--- config.mk ---
export PLATFORM = asap7
export DESIGN_NAME = traffic_conflict_monitor
export DESIGN_NICKNAME = d
export VERILOG_FILES = /design/src/rtl/traffic_conflict_monitor.sv
export SDC_FILE = /design/constraint.sdc
export NUM_CORES = 1
export LEC_CHECK = 0
export BUFFER_PORTS_ARGS = -buffer_cell BUFx2_ASAP7_75t_R
export CORE_MARGIN = 1.5
export CORE_UTILIZATION = 39
export CORNER = TC
export CTS_CLUSTER_SIZE = 12
export DETAILED_ROUTE_END_ITERATION = 8
export SYNTH_ARGS = -nofsm -noshare
export SYNTH_HDL_FRONTEND = slang
export SYNTH_SLANG_ARGS = --single-unit
export TNS_END_PERCENT = 50
--- constraint.sdc ---
# times in ps, capacitances in fF
create_clock -name clk -period 352 [get_ports clk]
set_input_delay 17.6 -clock clk [delete_from_list [all_inputs] [get_ports clk]]
set_output_delay 17.6 -clock clk [all_outputs]
set_load 0.5 [all_outputs]
--- src/rtl/traffic_conflict_monitor.sv ---
// Independent safety monitor for the N/S/E/W light buses: latches a fault on bad codes,
// cross-axis conflicts, illegal sequences, short dwell or a stalled controller, and requests lamp flash.
module traffic_conflict_monitor #(
   parameter int unsigned MIN_GREEN  = 4,
   parameter int unsigned MIN_YELLOW = 2,
   parameter int unsigned MAX_STALE  = 64,
   parameter int unsigned FLASH_DIV  = 8
) (
   input  logic       clk,
   input  logic       rst,
   input  logic [1:0] north_both,
   input  logic [1:0] south_both,
   input  logic [1:0] east_both,
   input  logic [1:0] west_both,
   input  logic       clr,
   output logic       fault,
   output logic [2:0] fault_code,
   output logic [1:0] fault_dir,
   output logic       flash
);

   localparam int unsigned NUM_APP = 4;
   localparam int unsigned LIGHT_W = 2;
   localparam int unsigned CNT_W   = 8;
   localparam int unsigned CODE_W  = 3;
   localparam int unsigned DIR_W   = 2;

   localparam logic [LIGHT_W-1:0] L_RED     = 2'b00;
   localparam logic [LIGHT_W-1:0] L_YELLOW  = 2'b01;
   localparam logic [LIGHT_W-1:0] L_GREEN   = 2'b10;
   localparam logic [LIGHT_W-1:0] L_INVALID = 2'b11;

   localparam logic [CNT_W-1:0] CNT_MAX      = '1;
   localparam logic [CNT_W-1:0] MIN_GREEN_C  = CNT_W'(MIN_GREEN);
   localparam logic [CNT_W-1:0] MIN_YELLOW_C = CNT_W'(MIN_YELLOW);
   localparam logic [CNT_W-1:0] STALE_LAST   = CNT_W'(MAX_STALE - 1);
   localparam logic [CNT_W-1:0] FLASH_LAST   = CNT_W'(FLASH_DIV - 1);

   localparam logic [CODE_W-1:0] C_NONE     = 3'd0;
   localparam logic [CODE_W-1:0] C_INVALID  = 3'd1;
   localparam logic [CODE_W-1:0] C_CONFLICT = 3'd2;
   localparam logic [CODE_W-1:0] C_TRANS    = 3'd3;
   localparam logic [CODE_W-1:0] C_SHORT_G  = 3'd4;
   localparam logic [CODE_W-1:0] C_SHORT_Y  = 3'd5;
   localparam logic [CODE_W-1:0] C_STALL    = 3'd6;

   typedef enum logic {
      S_MONITOR = 1'b0,
      S_FAULT   = 1'b1
   } state_e;

   state_e state_q, state_d;

   logic [NUM_APP-1:0][LIGHT_W-1:0] cur;
   logic [NUM_APP-1:0][LIGHT_W-1:0] prev_q, prev_d;
   logic [NUM_APP-1:0][CNT_W-1:0]   dwell_q, dwell_d;
   logic [CNT_W-1:0]                stale_q, stale_d;
   logic [CNT_W-1:0]                flash_cnt_q, flash_cnt_d;
   logic                            flash_q, flash_d;
   logic [CODE_W-1:0]               code_q, code_d;
   logic [DIR_W-1:0]                dir_q, dir_d;

   logic [NUM_APP-1:0] changed;
   logic [NUM_APP-1:0] v_inv;
   logic [NUM_APP-1:0] v_trans;
   logic [NUM_APP-1:0] v_short_g;
   logic [NUM_APP-1:0] v_short_y;
   logic               conflict;
   logic [DIR_W-1:0]   conflict_dir;
   logic               stall;
   logic               viol;
   logic [CODE_W-1:0]  viol_code;
   logic [DIR_W-1:0]   viol_dir;
   logic               clear_ok;

   assign cur = {west_both, east_both, south_both, north_both};

   function automatic logic [DIR_W-1:0] first_idx(input logic [NUM_APP-1:0] v);
      first_idx = '0;
      for (int i = NUM_APP - 1; i >= 0; i--) begin
         if (v[i]) first_idx = DIR_W'(i);
      end
   endfunction

   // Per-approach violation detection against the previous sample and dwell count
   always_comb begin
      changed   = '0;
      v_inv     = '0;
      v_trans   = '0;
      v_short_g = '0;
      v_short_y = '0;
      for (int i = 0; i < NUM_APP; i++) begin
         changed[i]   = (cur[i] != prev_q[i]);
         v_inv[i]     = (cur[i] == L_INVALID);
         v_trans[i]   = changed[i] &&
                        !((prev_q[i] == L_RED    && cur[i] == L_GREEN)  ||
                          (prev_q[i] == L_GREEN  && cur[i] == L_YELLOW) ||
                          (prev_q[i] == L_YELLOW && cur[i] == L_RED));
         v_short_g[i] = changed[i] && (prev_q[i] == L_GREEN)  && (dwell_q[i] < MIN_GREEN_C);
         v_short_y[i] = changed[i] && (prev_q[i] == L_YELLOW) && (dwell_q[i] < MIN_YELLOW_C);
      end
      conflict     = ((cur[0] != L_RED) || (cur[1] != L_RED)) &&
                     ((cur[2] != L_RED) || (cur[3] != L_RED));
      conflict_dir = (cur[0] != L_RED) ? 2'd0 : 2'd1;
      stall        = !(|changed) && (stale_q >= STALE_LAST);
      clear_ok     = clr && !(|v_inv) && !conflict;
   end

   // Lowest code wins, then lowest approach index within that code
   always_comb begin
      viol      = 1'b1;
      viol_code = C_NONE;
      viol_dir  = '0;
      if (|v_inv) begin
         viol_code = C_INVALID;
         viol_dir  = first_idx(v_inv);
      end else if (conflict) begin
         viol_code = C_CONFLICT;
         viol_dir  = conflict_dir;
      end else if (|v_trans) begin
         viol_code = C_TRANS;
         viol_dir  = first_idx(v_trans);
      end else if (|v_short_g) begin
         viol_code = C_SHORT_G;
         viol_dir  = first_idx(v_short_g);
      end else if (|v_short_y) begin
         viol_code = C_SHORT_Y;
         viol_dir  = first_idx(v_short_y);
      end else if (stall) begin
         viol_code = C_STALL;
      end else begin
         viol = 1'b0;
      end
   end

   // Next-state and register updates
   always_comb begin
      state_d     = state_q;
      prev_d      = cur;
      dwell_d     = dwell_q;
      stale_d     = (|changed) ? '0 : ((stale_q == CNT_MAX) ? CNT_MAX : stale_q + 8'd1);
      flash_d     = flash_q;
      flash_cnt_d = flash_cnt_q;
      code_d      = code_q;
      dir_d       = dir_q;
      for (int i = 0; i < NUM_APP; i++) begin
         if (changed[i]) dwell_d[i] = 8'd1;
         else if (dwell_q[i] != CNT_MAX) dwell_d[i] = dwell_q[i] + 8'd1;
      end
      case (state_q)
         S_MONITOR: begin
            if (viol) begin
               state_d     = S_FAULT;
               code_d      = viol_code;
               dir_d       = viol_dir;
               flash_d     = 1'b1;
               flash_cnt_d = '0;
            end
         end
         S_FAULT: begin
            if (clear_ok) begin
               // Saturated dwell lets the first post-clear transition through
               state_d     = S_MONITOR;
               code_d      = C_NONE;
               dir_d       = '0;
               flash_d     = 1'b0;
               flash_cnt_d = '0;
               stale_d     = '0;
               dwell_d     = '1;
            end else if (flash_cnt_q >= FLASH_LAST) begin
               flash_d     = !flash_q;
               flash_cnt_d = '0;
            end else begin
               flash_cnt_d = flash_cnt_q + 8'd1;
            end
         end
         default: state_d = S_MONITOR;
      endcase
   end

   always_ff @(posedge clk or negedge rst) begin
      if (!rst) state_q <= S_MONITOR;
      else      state_q <= state_d;
   end

   always_ff @(posedge clk or negedge rst) begin
      if (!rst) begin
         prev_q      <= '0;
         dwell_q     <= '0;
         stale_q     <= '0;
         flash_q     <= 1'b0;
         flash_cnt_q <= '0;
         code_q      <= C_NONE;
         dir_q       <= '0;
      end else begin
         prev_q      <= prev_d;
         dwell_q     <= dwell_d;
         stale_q     <= stale_d;
         flash_q     <= flash_d;
         flash_cnt_q <= flash_cnt_d;
         code_q      <= code_d;
         dir_q       <= dir_d;
      end
   end

   assign fault      = (state_q == S_FAULT);
   assign fault_code = code_q;
   assign fault_dir  = dir_q;
   assign flash      = flash_q;

endmodule

--- asap7_excerpts/config.mk ---
# Excerpt of asap7/config.mk
# A value set with ?= is a default, which the design's own settings replace.
export DONT_USE_CELLS          = *x1p*_ASAP7* *xp*_ASAP7*
export DONT_USE_CELLS          += SDF* ICG*
export MIN_ROUTING_LAYER       ?= M2
export MIN_CLK_ROUTING_LAYER   ?= M4
export MAX_ROUTING_LAYER       ?= M7
--- asap7_excerpts/tech.lef ---
# Excerpt of asap7/lef/asap7_tech_1x_201209.lef
LAYER M2
  TYPE ROUTING ;
  DIRECTION HORIZONTAL ;
  WIDTH 0.018 ;
  PITCH 0.045 0.036 ;
END M2
LAYER M3
  TYPE ROUTING ;
  DIRECTION VERTICAL ;
  PITCH 0.036 ;
  WIDTH 0.018 ;
END M3
LAYER M4
  TYPE ROUTING ;
  DIRECTION HORIZONTAL ;
  PITCH 0.048 ;
  WIDTH 0.024 ;
END M4
LAYER M5
  TYPE ROUTING ;
  DIRECTION VERTICAL ;
  PITCH 0.048 ;
  WIDTH 0.024 ;
END M5
LAYER M6
  TYPE ROUTING ;
  DIRECTION HORIZONTAL ;
  PITCH 0.064 ;
  WIDTH 0.032 ;
END M6
LAYER M7
  TYPE ROUTING ;
  DIRECTION VERTICAL ;
  PITCH 0.064 ;
  WIDTH 0.032 ;
  TYPE ROUTING ;
  DIRECTION VERTICAL ;
END M7
# Excerpt of asap7/lef/asap7sc7p5t_28_R_1x_220121a.lef
SITE asap7sc7p5t
  CLASS CORE ;
  SIZE 0.054 BY 0.270 ;
END asap7sc7p5t
--- asap7_excerpts/setRC.tcl ---
# Excerpt of asap7/setRC.tcl
# kohm/um and fF/um, for estimates until the routed wires are extracted.
set_layer_rc -layer M2 -resistance 4.62311E-02 -capacitance 1.84542E-01
set_layer_rc -layer M3 -resistance 3.63251E-02 -capacitance 1.53955E-01
set_layer_rc -layer M4 -resistance 2.03083E-02 -capacitance 1.89434E-01
set_layer_rc -layer M5 -resistance 1.93005E-02 -capacitance 1.71593E-01
set_layer_rc -layer M6 -resistance 1.18619E-02 -capacitance 1.76146E-01
set_layer_rc -layer M7 -resistance 1.25311E-02 -capacitance 1.47030E-01
set_wire_rc -signal -resistance 3.23151E-02 -capacitance 1.73323E-01
set_wire_rc -clock -resistance 5.13971E-02 -capacitance 1.44549E-01
--- asap7_excerpts/cells.lib ---
/* An excerpt, not the whole library; the values are those that the flow read. Cells: for some kinds
   of gate, the type with the most instances after synthesis of run 1. It also covers part of the
   worst setup path after synthesis of run 1. Some of that path's arcs have their delay table, in
   full. Units and nominal conditions, the same in each file, are given once. Everything else is
   left out. */
/* asap7/lib/NLDM/asap7sc7p5t_AO_RVT_TT_nldm_211120.lib.gz */
library (asap7sc7p5t_AO_RVT_TT_nldm_211120) {
  delay_model : table_lookup;
  capacitive_load_unit (1,ff);
  leakage_power_unit : "1pW";
  time_unit : "1ps";
  voltage_unit : "1V";
  input_threshold_pct_fall : 50;
  input_threshold_pct_rise : 50;
  nom_temperature : 25;
  nom_voltage : 0.7;
  output_threshold_pct_fall : 50;
  output_threshold_pct_rise : 50;
  slew_lower_threshold_pct_fall : 10;
  slew_lower_threshold_pct_rise : 10;
  slew_upper_threshold_pct_fall : 90;
  slew_upper_threshold_pct_rise : 90;
  operating_conditions (PVT_0P7V_25C) {
    process : 1;
    temperature : 25;
    voltage : 0.7;
  }
  cell (AO21x1_ASAP7_75t_R) {
    area : 0.08748;
    leakage_power () {
      value : 121.333;
    }
    pin (Y) {
      direction : output;
      function : "(A1 * A2) + (B)";
    }
    pin (A1) {
      direction : input;
      capacitance : 0.556025;
    }
    pin (A2) {
      direction : input;
      capacitance : 0.57002;
    }
    pin (B) {
      direction : input;
      capacitance : 0.570737;
    }
  }
}
/* asap7/lib/NLDM/asap7sc7p5t_INVBUF_RVT_TT_nldm_220122.lib.gz */
library (asap7sc7p5t_INVBUF_RVT_TT_nldm_211120) {
  cell (INVx1_ASAP7_75t_R) {
    area : 0.04374;
    leakage_power () {
      value : 51.1588;
    }
    pin (Y) {
      direction : output;
      function : "!A";
    }
    pin (A) {
      direction : input;
      capacitance : 0.619928;
    }
  }
}
/* asap7/lib/NLDM/asap7sc7p5t_SEQ_RVT_TT_nldm_220123.lib */
library (asap7sc7p5t_SEQ_RVT_TT_nldm_220123) {
  lu_table_template (delay_template_7x7) {
    variable_1 : input_net_transition;
    variable_2 : total_output_net_capacitance;
  }
  cell (DFFASRHQNx1_ASAP7_75t_R) {
    area : 0.37908;
    leakage_power () {
      value : 288.555;
    }
    pin (QN) {
      direction : output;
      function : "IQN";
      timing () {
        related_pin : "CLK";
        timing_sense : non_unate;
        timing_type : rising_edge;
        cell_fall (delay_template_7x7) {
          index_1 ("5, 10, 20, 40, 80, 160, 320");
          index_2 ("0.72, 1.44, 2.88, 5.76, 11.52, 23.04, 46.08");
          values ( \
            "52.3163, 58.133, 67.2161, 80.6453, 102.26, 141.037, 216.121", \
            "54.0278, 59.8579, 68.9454, 82.3745, 103.994, 142.767, 217.848", \
            "57.3852, 63.2169, 72.3062, 85.7377, 107.359, 146.133, 221.215", \
            "63.0432, 68.8819, 77.9739, 91.4094, 113.046, 151.79, 226.828", \
            "71.2421, 77.1001, 86.1947, 99.6339, 121.274, 160.028, 235.072", \
            "82.509, 88.3227, 97.4044, 110.844, 132.466, 171.227, 246.26", \
            "97.6352, 103.419, 112.47, 125.896, 147.549, 186.348, 261.403" \
          );
        }
      }
    }
    pin (CLK) {
      direction : input;
      capacitance : 0.462899;
    }
    pin (D) {
      direction : input;
      capacitance : 0.561679;
    }
    pin (RESETN) {
      direction : input;
      capacitance : 0.73979;
    }
    pin (SETN) {
      direction : input;
      capacitance : 1.07945;
    }
    ff (IQN,IQNN) {
      clear : "!SETN";
      clocked_on : "CLK";
      next_state : "!D";
      preset : "!RESETN";
    }
  }
}
/* asap7/lib/NLDM/asap7sc7p5t_SIMPLE_RVT_TT_nldm_211120.lib.gz */
library (asap7sc7p5t_SIMPLE_RVT_TT_nldm_211120) {
  lu_table_template (delay_template_7x7_x1) {
    variable_1 : input_net_transition;
    variable_2 : total_output_net_capacitance;
  }
  cell (AND4x2_ASAP7_75t_R) {
    area : 0.11664;
    pin (Y) {
      direction : output;
      function : "(A * B * C * D)";
      timing () {
        related_pin : "A";
        timing_sense : positive_unate;
        timing_type : combinational;
        cell_fall (delay_template_7x7_x1) {
          index_1 ("5, 10, 20, 40, 80, 160, 320");
          index_2 ("1.44, 2.88, 5.76, 11.52, 23.04, 46.08, 92.16");
          values ( \
            "16.4469, 19.3769, 24.4694, 34.0364, 52.8384, 90.3016, 165.133", \
            "18.3188, 21.2865, 26.3951, 35.9295, 54.7374, 92.2014, 167.019", \
            "21.8942, 24.8031, 29.8587, 39.3977, 58.1952, 95.6556, 170.465", \
            "27.7388, 30.7941, 36.0345, 45.6217, 64.2712, 101.552, 176.385", \
            "35.5584, 38.8537, 44.294, 54.0281, 72.8461, 110.222, 184.921", \
            "45.6281, 49.3161, 55.1264, 65.0384, 83.8851, 121.386, 196.277", \
            "58.7064, 62.984, 69.5074, 79.933, 98.8598, 136.231, 211.053" \
          );
        }
      }
    }
    pin (A) {
      direction : input;
      capacitance : 0.594102;
    }
    pin (B) {
      direction : input;
      capacitance : 0.551155;
    }
    pin (C) {
      direction : input;
      capacitance : 0.548683;
    }
    pin (D) {
      direction : input;
      capacitance : 0.565816;
    }
  }
  cell (NAND2x1_ASAP7_75t_R) {
    area : 0.08748;
    leakage_power () {
      value : 91.2355;
    }
    pin (Y) {
      direction : output;
      function : "(!A) + (!B)";
    }
    pin (A) {
      direction : input;
      capacitance : 0.990183;
    }
    pin (B) {
      direction : input;
      capacitance : 0.990331;
    }
  }
}
# Yosys cells after proc, flatten, opt, wreduce, memory -nomap -nowiden
# Cells that the tools add are included.
# Widths: inputs -> output; s select.
# totals
ff_bits,63
out_inout_bits,7
in_bits,11
# classes
n_reduce_logical,73
addsub,6
n_bitwise,1
n_lt_le_gt_ge,10
eq_ne,32
mux,65
# op_table
cell,count
$mux 8,15
$mux 32,2
$add 8x1->8 const B,6
$mux 2,23
$logic_and 1x1->1,36
$lt 8x2->1 const B,4
$lt 8x3->1 const B,4
$ne 8x8->1 const B,4
$eq 2x2->1 const B,12
$mux 3,8
$reduce_or 4->1,5
$eq 2x1->1 const B,8
$logic_not 2->1,8
$pmux 8 s2,1
$mux 1,12
$logic_or 1x1->1,10
$eq 8x8->1 const B,1
$ge 8x3->1 const B,1
$ge 8x6->1 const B,1
$logic_not 1->1,8
$ne 2x2->1,4
$reduce_bool 2->1,4
$pmux 3 s2,1
$pmux 1 s2,2
other kinds (6),7

# Logic depth before layout (Yosys ltp)
# Gate-level depths: netlist of run 1.
# depth
depth_word,15
depth_mapped,10
mapped_depth_nobuf,8

# Worst setup path after synthesis of run 1
# OpenSTA, ideal clock, no wires.
# synth_path
path_type,register to register
start,reg prev_q[7] (netlist bit)
end,"reg flash_q, in the netlist flash"
path_slack_ps,-3.7
stages_incl_launch_ff,9
n_path_buf,0
required_time_ps,327.7
setup_time_ps,24.3
arrival_ps,331.4
cell_sequence,DFFASRHQNx1 AND2x4 OR4x1 OR4x1 AO21x2 AND4x2 OR4x1 AND3x1 NOR2x2
# synth_between
elab_chain_len,12
# synth_rtl
element,line,rtl
from (decl),55,"logic [NUM_APP-1:0][LIGHT_W-1:0] prev_q, prev_d;"
from (signal assigned),196,prev_q <= prev_d;
"$ne 2x2->1, or another cell as far along",93,changed[i] = (cur[i] != prev_q[i]);
"$reduce_or 4->1, or another cell as far along",105,stall = !(|changed) && (stale_q >= STALE_LAST);
$logic_not 1->1 or $logic_or 1x1->1 (tied branches),"105, 96",
$logic_and 1x1->1 or $logic_or 1x1->1 (tied branches),"105, 97",
$mux 1 or $logic_not 1->1 (tied branches),"129, 96",
$mux 1 or $logic_and 1x1->1 (tied branches),"126, 95",
$mux 1 or $reduce_or 4->1 (tied branches),"123, 120",
$mux 1 (*),120,end else if (|v_trans) begin
$mux 1 (*),117,end else if (conflict) begin
$mux 1 (*),114,if (|v_inv) begin
$ne 2x2->1 (no line) (*),n/a,
$reduce_and 2->1 (no line) (*),n/a,
to (signal assigned),199,flash_q <= flash_d;
to (decl),59,"logic flash_q, flash_d;"
# Mark *: on every way between the ends. The rest lies on a longest branch, timed or not.
# A chain may end at the register's enable or synchronous reset.

# Final worst setup path of run 1
# layout_path
start,reg prev_q[6] (netlist bit)
end,reg flash_cnt_q[0]
# layout_between
elab_chain_len,11
# layout_rtl
element,line,rtl
"$ne 2x2->1, or another cell as far along",93,
"$reduce_or 4->1, or another cell as far along",105,
$logic_not 1->1 or $logic_or 1x1->1 (tied branches),"105, 96",
$logic_and 1x1->1 or $logic_or 1x1->1 (tied branches),"105, 97",
$mux 1 or $logic_not 1->1 (tied branches),"129, 96",
$mux 1 or $logic_and 1x1->1 (tied branches),"126, 95",
$mux 1 or $reduce_or 4->1 (tied branches),"123, 120",
$mux 1 (*),120,
$mux 1 (*),117,
$mux 1 (*),114,
$ne 2x2->1 (no line) (*),n/a,
to (signal assigned),200,flash_cnt_q <= flash_cnt_d;
to (decl),58,"logic [CNT_W-1:0] flash_cnt_q, flash_cnt_d;"
# Marks and branches as above.

# The excerpt's cells in the synthesized netlist of run 1
# synth_cell_usage
cell,count,area_um2
DFFASRHQNx1,58,21.987
INVx1,33,1.443
AO21x1,29,2.537
NAND2x1,26,2.274
AND4x2,2,0.233
types not in the excerpt (40),206,23.474
all cells,354,51.949

# Worst setup path after synthesis of run 1, arc by arc
# OpenSTA, ideal clock, no wires.
# synth_path_start
path_type,register to register
launch_clk_at_ps,0.0
# synth_path_arcs
cell,arc,edge_in_out,input_transition_ps,fanout,load_cap_fF,cell_delay_ps,out_arrival_ps
DFFASRHQNx1,CLK->QN,rise->fall,0.0,5,4.11,71.2,71.2
AND2x4,B->Y,fall->fall,46.0,1,0.55,28.7,99.9
OR4x1,B->Y,fall->fall,7.3,4,3.57,48.1,148.0
OR4x1,D->Y,fall->fall,33.1,2,1.59,46.5,194.5
AO21x2,B->Y,fall->fall,20.2,3,2.43,31.7,226.2
AND4x2,A->Y,fall->fall,15.2,6,4.97,26.8,253.0
OR4x1,D->Y,fall->fall,20.5,2,1.38,43.4,296.3
AND3x1,C->Y,fall->fall,19.0,1,1.93,24.5,320.8
NOR2x2,A->Y,fall->rise,16.6,1,0.56,10.6,331.4
# synth_path_end
arrival_ps,331.4
required_time_ps,327.7
path_slack_ps,-3.7

==> results of run 1 <==
-- cell usage in the layout, fill, tap and decap left out, drive strengths merged, types with 3 or more instances in the layout --
cell,synthesis,final
OA211,3,3
TIEHI,1,58
XNOR2,14,14
AND4,6,6
AOI21,6,6
BUF,10,89
AO32,8,8
NAND2,28,28
AND2,12,12
NOR2,19,19
OAI21,18,18
AND3,20,20
OR2,8,8
OR3,18,18
OR4,12,12
XOR2,10,10
AO21,30,30
INV,33,33
AND5,4,4
OA21,20,20
DFFASRHQN,58,58
-- kinds of logic after synthesis --
family                 share of synthesized area
other                                   0.000842
AO/OA/AOI/OAI                              0.211
buffers and inverters                     0.0469
AND/OR/NAND/NOR                            0.243
XOR/XNOR                                  0.0749
flip-flops                                 0.423
-- worst max path at each step --
stage                         start        endpoint  slack, ps  cells after the start
after floorplan           prev_q[7]           flash         -4                      8
after global placement    prev_q[6]           flash         -3                      8
after detailed placement  prev_q[6]           flash         -7                      8
after CTS                 prev_q[7]           flash         -5                      8
after global routing      prev_q[6]           flash        -14                      8
final                     prev_q[6]  flash_cnt_q[0]         -6                      8
-- worst max-delay path, stage by stage, from the launching register on --
cell,delay [ps]
DFFASRHQNx1,73
AND2x2,30
OR4x1,53
NAND3x1,24
AND4x2,46
AND4x2,45
BUFx3,23
XNOR2x2,35
NOR2x1,10
-- repair_timing --
item                                    CTS  global route
setup buffers                             1             1
gates resized for setup                   1             1
endpoints found under the hold margin    11             0
endpoints found under the setup margin    3             7
hold buffers                             16             0
pin swaps                                 5             2
-- synthesized netlist by cell type (all sizes together) (2+ instances only) --
cell type   n
AND2       12
AND3       20
AND4        6
AND5        4
AO21       30
AO211       2
AO22        2
AO32        8
AOI21       6
AOI221      2
BUF        10
DFFASRHQN  58
INV        33
NAND2      28
NAND3       2
NOR2       19
OA21       20
OA211       3
OAI21      18
OR2         8
OR3        18
OR4        12
XNOR2      14
XOR2       10
-- per-stage QoR --
step | power [mW] | util | worst slack, ps
2_1_floorplan | 0.286 | - | -3.74
3_3_place_gp | 0.317 | 0.464 | -2.65
3_5_place_dp | 0.319 | 0.464 | -6.55
4_1_cts | 0.495 | 0.489 | -4.77
5_1_grt | 0.512 | 0.490 | -13.5
6_report | 0.491 | 0.490 | -6.36
-- cell type report --
type / instances / share of cell area
clock buffers: 16 / 0.0313
inverters: 33 / 0.0226
multi-input cells: 252 / 0.430
flip-flops and latches: 58 / 0.344
well taps: 84 / 0.0383
tie cells: 58 / 0.0397
repair buffers: 73 / 0.0942
-- power by group through the flow --
stage          clock network, mW  logic (mW)  registers (mW)
6_report                   0.173       0.141           0.177
5_1_grt                    0.184       0.149           0.179
4_1_cts                    0.176       0.141           0.178
3_5_place_dp                   0       0.137           0.182
3_3_place_gp                   0       0.136           0.181
2_1_floorplan                  0       0.106           0.180
-- registers in the layout (all words and copies together) (netlist names) --
signal       flops
fault_dir        2
dwell_q         32
flash            1
fault_code       3
prev_q           8
flash_cnt_q      3
stale_q          8
fault            1
-- per-layer routing --
metal,up-vias,GRT usage,wire (µm)
M5,0,0.0237,30
M2,2093,0.132,400
M1,1446,-,-
M3,121,0.118,485
M4,24,0.0155,50
M7,-,0,0
M6,0,0,0
==> results by stage, run 1 <==
Die:
- The placement row count is 42.
- The core box area is 130 µm².
- 18 I/O pins were placed.
- The chip width is 14.5 µm.
- The floorplan step defined a die boundary enclosing roughly 210 µm².
- From bottom edge to top edge, the die measures 14.5 µm.
- The initial core utilization is 0.398.

Layout:
- With fillers left out, the area of the finished cells amounts to 63.9 µm².
- Of the cells placed in the final design, the portion with a size suffix greater than 1 is 0.343.
- The number of fillers in the final layout is 678.
- The number of standard cells in the final layout excluding fillers is 574.
- Summing all flip-flop and latch instances after layout gives 22.0 µm².
- Relative to the synthesized area, the layout overhead comes to 23.0%.
- The area occupied by multi-input gates is 27.5 µm².
- The final net count is roughly 500.
- 0 antenna diodes ended up in the layout.

Power:
- Of the total power, the clock network draws 0.352.
- For this design the static power due to leakage is a little under 50 nW.
- Of the total power, registers draw 0.361.
- The combinational share of power is 0.287.
- Of the total power, the share spent switching nets is 0.315.
- The total net switching power is approximately 0.15 mW.
- In this run the power density over the cells is 7680 mW/mm².
- The worst supply voltage drop on vdd is 0.00308 V.
- Cell internal power was estimated by the tool at 0.336 mW.

Logic synthesis:
- For this run, the number of Yosys warnings is 1.
- Counting flops with an async set or reset pin after synthesis yields a share of 1.00.
- Dividing the synthesized area by the synthesized cell count gives ~0.15 µm².
- The sequential area share after synthesis is 0.423.
- The number of cells produced by synthesis is around 350.
- Of the post-synthesis cell area, the dominant cell type holds 0.423.
- The synthesis-stage register bit count is between 50 and 60.
- The number of different library cells used by synthesis comes to 45.
- For this run, the leading register cell type out of synthesis is DFFASRHQNx1.
- Summed over all instances, the cell type with the most area after synthesis is DFFASRHQNx1.
- Sorting the synthesized cells by area gives the leading types as DFFASRHQNx1 (42%), AO21x1 (4.9%), NAND2x1 (4.4%).
- In this run the cell area of the synthesized design comes to roughly 52 µm².

Clock tree:
- Clock tree synthesis found a total of 58 sinks.
- The later pin in the worst-skew pair is clocked with a latency of roughly 62 ps.
- The number of levels in the clock H-tree is 3.
- TritonCTS built the clock tree.
- The root buffer cell chosen for the clock tree is BUFx4.
- No sink is reached through more buffers than the 2 on the longest clock path.
- The clock-pin slew on the worst setup and hold paths is 20 ps.
- The number of buffers added by the clock tree synthesis step is 9.

Critical path:
- The critical path endpoint category is a register.
- STA puts the critical path data required time at a little under 400 ps.
- The setup slack of the most critical reg-to-reg path is -6 ps.
- The path depth of the worst reg2reg path is 8.
- The signal arrival time at the worst endpoint is just over 400 ps.
- The endpoint identified for the worst register-to-register timing path is flash_cnt_q[0].
- The start of the worst register-to-register path is prev_q[6].
- The critical path is of the register to register type.
- The largest fanout on the critical path is 4.
- STA classifies the critical path startpoint as a register.

Timing:
- Based on the critical path, the design can be clocked at up to 2.79 GHz.
- The setup violation total in the final timing report is 5.
- The smallest clock period supported by the final layout is computed as 358 ps.
- The worst-margin pin slew is 194 ps.
- The final-layout worst hold slack is -5.65 ps.
- The number of hold-slack violations in the final timing report came to 18.
- In the finished design, the share of the clock period the worst path needs comes to 1.02.
- The total count of max-transition violations in the final report is 0.
- Between clock sinks in the finished design, the worst skew comes to 4.15 ps.
- Setup slack on the critical path of the routed design comes to -6.36 ps.
- In this run the tightest slew margin relative to its limit is 0.393.
- Setup total negative slack on the finished layout was measured at -20.4 ps.
- Setup repair after global routing could not meet its margin everywhere.

Global route:
- Entering global routing, the biggest net connects 59 pins.
- The first-pass GRT wire length is about 1600 µm.
- After global routing the overflow that remains totals 0.
- The via count of the first global-routing pass is 3550.
- For this run, the total global-route usage over all layers was measured as 0.0593.

Detailed routing:
- Dividing the detail-routed via count by the number of cells gives 6.42.
- The number of detailed-route iterations in the first pass is 3.
- The average wire length per cell after detail routing is 1.69 µm.
- Detailed routing inserted a total of roughly 3700 vias.
- The remaining routing DRC violations is 0.
- The detailed router finished its first iteration with 70 violations.
- The final wirelength is approximately 970 µm.
- The number of antenna-violating nets in the routed design is 0.

Run status:
- The final reports fail on hold timing, setup timing.
- The run finished, with violations left.

Place:
- The count of input and output buffers is 17.
- The routability congestion estimate from global placement is 0.554.
- The number of placed instances, taps included, is 540.
- The half-perimeter wire length after placement is 706 µm.
- After detailed placement, the total cell area comes to 60.5 µm².

Flow run:
- The max-capacitance violation count is 0.

Hold path:
- The worst hold-check path type is input port to asynchronous set/reset pin.
Note: power is estimated with default switching activity, not from simulation.
==> run 2: changes to the inputs <==
--- a/config.mk
+++ b/config.mk
@@ -11,6 +11,7 @@
 export CORNER = TC
 export CTS_CLUSTER_SIZE = 12
 export DETAILED_ROUTE_END_ITERATION = 8
+export SETUP_SLACK_MARGIN = 10.0
 export SYNTH_ARGS = -nofsm -noshare
 export SYNTH_HDL_FRONTEND = slang
 export SYNTH_SLANG_ARGS = --single-unit
==> results by stage, run 2 (synthesis gave the netlist of run 1 again) <==
Timing:
- Setup violations remaining at the end of the flow were counted as 5.
- After routing, the total negative slack on setup checks comes to -16.2 ps.
- The total count of max-transition violations in the final report is 0.
- The clock arrives with 4.06 ps of skew.
- Across all setup checks in the final design, the least slack found is -6.15 ps.
- Based on the critical path, the design can be clocked at up to 2.79 GHz.
- The post-route fraction of the period consumed by the critical path is 1.02.
- The worst-margin pin slew is 195 ps.
- The final-layout worst hold slack is -6.20 ps.
- Setup repair after global routing could not meet its margin everywhere.
- The time the final worst path needs with I/O delays and setup is 358 ps.
- The worst slew margin relative to its limit is 0.391.
- The number of hold-slack violations in the final timing report was 18.

Critical path:
- The largest stage delay on the critical path is around 73 ps.
- In this run the worst path has a maximum fanout of 4.
- The critical path's slowest cell is DFFASRHQNx1.
- The most numerous cell type found on the critical path is AND4x2.
- The signal arrival time at the worst endpoint is just over 400 ps.
- Grouping stages by cell kind, the critical path spends the most delay in simple AND/OR/NAND/NOR gates.
- The critical path endpoint category is a register.
- The total buffers and inverters traversed by the critical path is 1.
- STA classifies the critical path startpoint as a register.
- The critical path class is register to register.
- Traced cell by cell, the critical path runs through AND2x2 > OR4x1 > NAND3x1 > AND4x2 > AND4x2 > BUFx3 > XNOR2x2 > NOR2x1.
- The data required time of the critical path is 396 ps.

Global route:
- The total global routing track utilization is 0.0593.
- For this run, global-route usage on M3 was measured as 0.118.
- The aggregate global routing overflow is 0.
- In the global route stage, M2 resource usage came out at 0.132.
- In the global route stage, M4 resource usage came out at 0.0155.
- Entering global routing, the biggest net connects 59 pins.
- The via count of the first global-routing pass is 3552.
- The first-pass GRT wire length is 1630 µm.
- The busiest metal layer after global routing is M2.

Place:
- The cell area after placement is a little over 60 µm².
- Prior to clock tree synthesis, the placed netlist has a worst setup slack of -6.55 ps.
- In this run, placement finished with an instance count of 540.
- Port buffering added 17 buffers.
- The HPWL after detailed placement is 706 µm.
- At the end of routability-driven placement, the weighted congestion stood at 0.554.

Clock tree:
- The CTS tree is done.
- The clock-pin slew on the worst setup and hold paths is 20 ps.
- The clock reaches the later pin of the worst-skew pair after 62 ps.
- The number of levels in the clock H-tree is 3.
- CTS saw 58 sinks.
- In this run, CTS created clock tree buffers numbering 9.
- The cell sitting at the root of the clock tree is a BUFx4.
- The maximum count of clock buffers along a single path is 2.

Run status:
- The run finished, with violations left.
- The final reports fail on hold timing, setup timing.

Detailed routing:
- The number of antenna-violating nets in the routed design is 0.
- In the final routing, the length of wire on M2 measures approximately 400 µm.
- The first detailed-routing pass ran for 2 iterations.
- The detailed-route via count is 3702.
- The routed length on M4 is 53 µm.
- For this block, the routed nets add up to 965 µm of wire.
- The average wire length per cell after detail routing is 1.68 µm.
- The remaining routing DRC violations is 0.
- The amount of wire on M3 after detailed routing is approximately 480 µm.
- The detail-routed via count per cell is between 6 and 7.
- The number of DRC violations after detailed-routing iteration 0 is 65.

Layout:
- The final net count is between 400 and 500.
- The post-synthesis to final-layout area growth is 23.0%.
- The largest registers in the layout are dwell_q: 32 flops, prev_q: 8 flops, stale_q: 8 flops.
- The share of the core filled with cells in the final layout is 0.490.
- The flip-flop count of the largest register, all copies and words added is 32.
- In the layout the commonest cells are DFFASRHQNx1 (58), TIEHIx1 (58), BUFx3 (38).
- The finished layout cell area is 63.9 µm².
- The number of antenna diodes in the final layout is 0.
- The layout cell share with drive strength beyond 1 is 0.343.
- The finished layout holds about 570 standard cells, fillers aside.
- The most flop-heavy register is dwell_q.

Die:
- The initial core utilization is 0.398.
- During I/O placement, the number of pins put on the boundary was 18.
- Row generation in the floorplan step produced 42 rows.
- The core region is 130 µm².
- The die is ~15 µm tall.
- The area of the die is ~210 µm².
- The chip width is 14.5 µm.

Hold path:
- The tightest min-delay check is of the input port to asynchronous set/reset pin type.

Power:
- Overall power consumption after layout is estimated at 0.491 mW.
- The power per unit of standard cell area is around 7700 mW/mm².
- The worst supply voltage drop on vdd is between 0.003 and 0.004 V.
- In this run the static leakage power is 48.7 nW.

Flow run:
- The max-capacitance violation count is 0.
[run 2: cell counts in the layout (fill, tap and decap cells not counted)]
Identical to the previous run, type by type.
[run 2: power breakdown]
group | leakage (nW) | switching, mW | total, mW | internal [mW]
Sequential | 9.16 | 0.0179 | 0.177 | 0.160
Combinational | 37.0 | 0.0670 | 0.141 | 0.0736
Clock | 2.54 | 0.0696 | 0.173 | 0.103
Total | 48.7 | 0.155 | 0.491 | 0.336
[run 2: final cells by class]
| class | count | area, µm² |
|---|---|---|
| Clock buffer | 16 | 2.00 |
| Fill cell | 678 | 66.5 |
| Inverter | 33 | 1.44 |
| Multi-Input combinational cell | 252 | 27.5 |
| Sequential cell | 58 | 22.0 |
| Tap cell | 84 | 2.45 |
| Tie cell | 58 | 2.54 |
| Timing Repair Buffer | 73 | 6.02 |
[run 2: final timing paths]
kind,end,slack (ps),cells after the start,from
min in group clk,prev_q[1],6,3,north_both[1]
setup reg to reg,flash_cnt_q[0],-6,8,prev_q[6]
hold reg to reg,fault_code[1],57,1,fault_code[1]
max in group asynchronous,prev_q[5],306,2,rst
setup / recovery,flash_cnt_q[0],-6,8,prev_q[6]
hold / removal,dwell_q[31],-6,2,rst
[run 2: what timing repair did]
item	in CTS	in global routing
setup buffers	1	1
endpoints found under the hold margin	11	0
pin swaps	5	2
hold buffers	16	0
setup endpoints to repair	4	7
gates resized for setup	1	1
[run 2: routing by layer]
metal | vias up | share of wire
M1 | 1446 | -
M4 | 22 | 0.055
M6 | 0 | 0
M3 | 141 | 0.50
M5 | 0 | 0.031
M2 | 2093 | 0.42
M7 | - | 0
[run 2: worst register-to-register path, stage by stage, from the launching register on]
cell and delay, ps:
DFFASRHQNx1 73, AND2x2 31, OR4x1 53, NAND3x1 25, AND4x2 46, AND4x2 45
BUFx3 24, XNOR2x2 36, NOR2x1 10
==> run 3: changes to the inputs <==
--- a/config.mk
+++ b/config.mk
@@ -5,6 +5,7 @@
 export SDC_FILE = /design/constraint.sdc
 export NUM_CORES = 1
 export LEC_CHECK = 0
+export ABC_AREA = 1
 export BUFFER_PORTS_ARGS = -buffer_cell BUFx2_ASAP7_75t_R
 export CORE_MARGIN = 1.5
 export CORE_UTILIZATION = 39
==> results by stage, run 3 <==
Run status:
- The run finished with clean final reports.

Logic synthesis:
- The sequential area share after synthesis is 0.383.
- The post-synthesis compound-gate area fraction came to 0.211.
- The synthesized cell area is 57.4 µm².
- The number of cells produced by synthesis is 433.
- The xor/xnor share of the synthesized area is 0.0482.
- In the post-synthesis netlist, the cell with the most instances is INVx1.
- Of the total synthesized cell area, the portion taken by AND, OR, NAND and NOR gates is 0.282.
- The share of synthesized cell area in full adder, half adder and majority cells is 0.
- The synthesis-stage register bit count is 58.
- Of the post-synthesis cell area, the dominant cell type holds 0.383.
- In the synthesized netlist the dominant register cell turns out to be DFFASRHQNx1.
- The largest total area in the synthesized netlist belongs to DFFASRHQNx1.
- The commonest cells after synthesis are INVx1 (69), DFFASRHQNx1 (58), NAND2x1 (50).
- By area, the combinational part of the netlist is dominated by simple AND/OR/NAND/NOR gates.
- The count of yosys warnings during synthesis is 1.
- A synthesized cell averages 0.133 µm².
- Sorting the synthesized cells by area gives the leading types as DFFASRHQNx1 (38%), NAND2x1 (7.6%), AO21x1 (6.1%).
- The number of different library cells in the post-synthesis netlist is 35.
- For this run, asynchronously set or reset flops after synthesis account for 1.00.

Critical path:
- Tracing the worst setup path back leads to its startpoint at prev_q[4].
- The critical path contains buffers and inverters numbering 2 combined.
- The worst setup path is launched from a register.
- The setup slack of the most critical reg-to-reg path is 33 ps.
- The start of the worst register-to-register path is prev_q[4].
- The largest fanout on the critical path is 7.
- The data required time of the critical path is 396 ps.
- The signal arrival time at the worst endpoint is 363 ps.
- The critical path is of the register to register type.
- In this design, the stage delay of the slowest critical-path cell is ~79 ps.
- The reg-to-reg critical path endpoint is flash.
- Walking the worst path, the cells encountered are XNOR2x1 > NOR2x2 > INVx3 > NAND2x2 > OA21x2 > NAND3x2 > NOR2x2 > INVx5 > NAND2x2 > OAI21x1.
- Broken down by cell family, the worst path's largest delay share belongs to simple AND/OR/NAND/NOR gates.
- The slowest stage of the critical path is the DFFASRHQNx1 cell.
- STA classifies the critical path endpoint as a register.
- Measured in cells, the most critical reg-to-reg path has a length of 10.

Layout:
- The largest registers in the layout are dwell_q: 32 flops, prev_q: 8 flops, stale_q: 8 flops.
- The leading cell type in the layout, fill and taps excluded is INVx1.
- Counting flops per register, the top entry is dwell_q.
- The top cell types in the final layout, fill and taps aside, are INVx1 (69), DFFASRHQNx1 (58), TIEHIx1 (58).
- After routing the design area is 67.2 µm².
- Of the cells placed in the final design, the portion with a size suffix greater than 1 is 0.252.
- The register with the most flip-flops in the layout has 32 of them.
- From synthesis to final layout, the design area changed by 17.1%.
- 0 antenna diodes ended up in the layout.
- For this run, the post-layout net count is 553.

Place:
- During placement, the flow inserted port buffers numbering 17.
- Once placement finished, the instance area stood at 63.7 µm².
- The routability congestion estimate from global placement is 0.517.
- Detailed placement finished with a half-perimeter wire length of around 760 µm.

Flow run:
- The max-capacitance violation count is 0.

Power:
- The power per unit of standard cell area is 7390 mW/mm².
- The analysis attributes to cell leakage a power of 48.5 nW.
- The worst supply voltage drop on vdd is 0.00234 V.

Clock tree:
- For this design, the sink count on the clock tree is 58.
- Clock tree synthesis selected as its root buffer the cell BUFx4.
- The clock-pin slew on the worst setup and hold paths is 19 ps.
- The CTS tree is done.
- The number of buffers added by the clock tree synthesis step is 9.
- The clock reaches the later pin of the worst-skew pair after between 60 and 70 ps.
- The H-tree generated during clock tree synthesis spans 3 levels.
- The longest clock path from root to sink contains 2 buffers.

Die:
- After floorplanning, the core was sized to cover about 140 µm².
- The vertical die dimension is 15.1 µm.
- The die is 15.1 µm wide.
- The die covers 229 µm².
- The initial core utilization is 0.400.
- The initialized floorplan defines 44 standard-cell rows.
- For this design the top-level I/O count stands at 18.

Timing:
- At the pin with the least slew margin, the transition time is between 200 and 300 ps.
- Clock skew on the completed layout was measured at 4.07 ps.
- Timing would allow up to 3.14 GHz.
- The post-route fraction of the period consumed by the critical path is 0.906.
- Setup repair after global routing left no endpoint under its margin.
- The number of hold-slack violations in the final timing report was 0.
- The final-layout worst hold slack is 4.26 ps.
- Setup violations remaining at the end of the flow were counted as 0.
- The time the final worst path needs with I/O delays and setup is 319 ps.
- The worst slew margin relative to its limit is 0.195.
- After routing, the total negative slack on setup checks comes to 0 ps.
- The total count of max-transition violations in the final report was 0.

Global route:
- The first global-routing pass estimated 1660 µm of wire.
- The via count of the first global-routing pass was 3614.
- Across every metal layer, demand over resource in global routing totals 0.0559.
- Summed over all layers, the global routing overflow is 0.
- The pin count of the biggest net entering global routing is 59.

Hold path:
- The worst min-delay path endpoint is prev_q[3].
- The worst hold path startpoint is south_both[1].
- The worst hold path passes through 3 cells.
- The min-delay analysis places its worst path in the category input port to register.

Detailed routing:
- The detailed-route via count is between 3000 and 4000.
- The average wire length per cell after detail routing is 1.55 µm.
- The final layout contains routed wiring with a total length of around 980 µm.
- The number of DRC violations after detailed-routing iteration 0 is 83.
- After detailed routing, the number of vias per cell comes to 6.00.
- Before antenna repair, the detailed router went through 2 iterations.
- The remaining routing DRC violations is 0.
- The count of nets left with antenna violations once routing finished came out at 0.
## run 3: how the worst max path moves through the flow
stage,end,cells past startpoint
after global routing,flash,10
final,flash,10
after floorplan,flash,10
after detailed placement,flash,10
after CTS,flash,10
after global placement,flash,10
## run 3: cell type report
cell class	instances	area (µm²)
fill	727	76.5
tie	58	2.54
multi-input combinational	292	31.1
timing repair buffer	47	3.62
clock buffer	16	1.92
tap	88	2.57
sequential	58	22.0
inverter	76	3.53
## run 3: metrics by stage
step	std cells	total power, mW	util	setup WS, ps
finish	635	0.497	0.468	33.2
global route	635	0.518	0.468	20.2
CTS	633	0.502	0.467	23.4
detailed placement	597	0.331	0.443	23.9
global placement	597	0.329	0.443	32.5
floorplan	490	0.303	-	41.9
## run 3: tightest hold or removal path, stage by stage
cell   delay (ps)
BUFx2          15
BUFx2          25
BUFx2          23
## run 3: repair_timing
item                                    4_1_cts  5_1_grt
endpoints found under the hold margin         8        1
endpoints found under the setup margin        0        1
gates resized for setup                       0        0
setup buffers                                 0        1
hold buffers                                 20        1
## run 3: power by group
group          internal, mW  switching (mW)  leakage, nW  total, mW
Combinational        0.0675          0.0875         36.9      0.155
Sequential            0.159          0.0157         9.15      0.175
Clock                0.0988          0.0681         2.44      0.167
Total                 0.326           0.171         48.5      0.497
## run 3: per-layer routing
layer / vias up / wire, µm / GRT usage
M1: 1551 / - / -
M2: 2110 / 421 / 0.130
M3: 131 / 476 / 0.107
M4: 17 / 67 / 0.0197
M5: 0 / 17 / 0.0157
M6: 0 / 0 / 0
M7: - / 0 / 0
## run 3: kinds of logic (layout without fill, tap and decap cells)
logic type             after synthesis  after routing
AO/OA/AOI/OAI                      113            113
XOR/XNOR                            17             17
buffers and inverters               82            139
flip-flops                          58             58
other                                1             58
AND/OR/NAND/NOR                    162            162
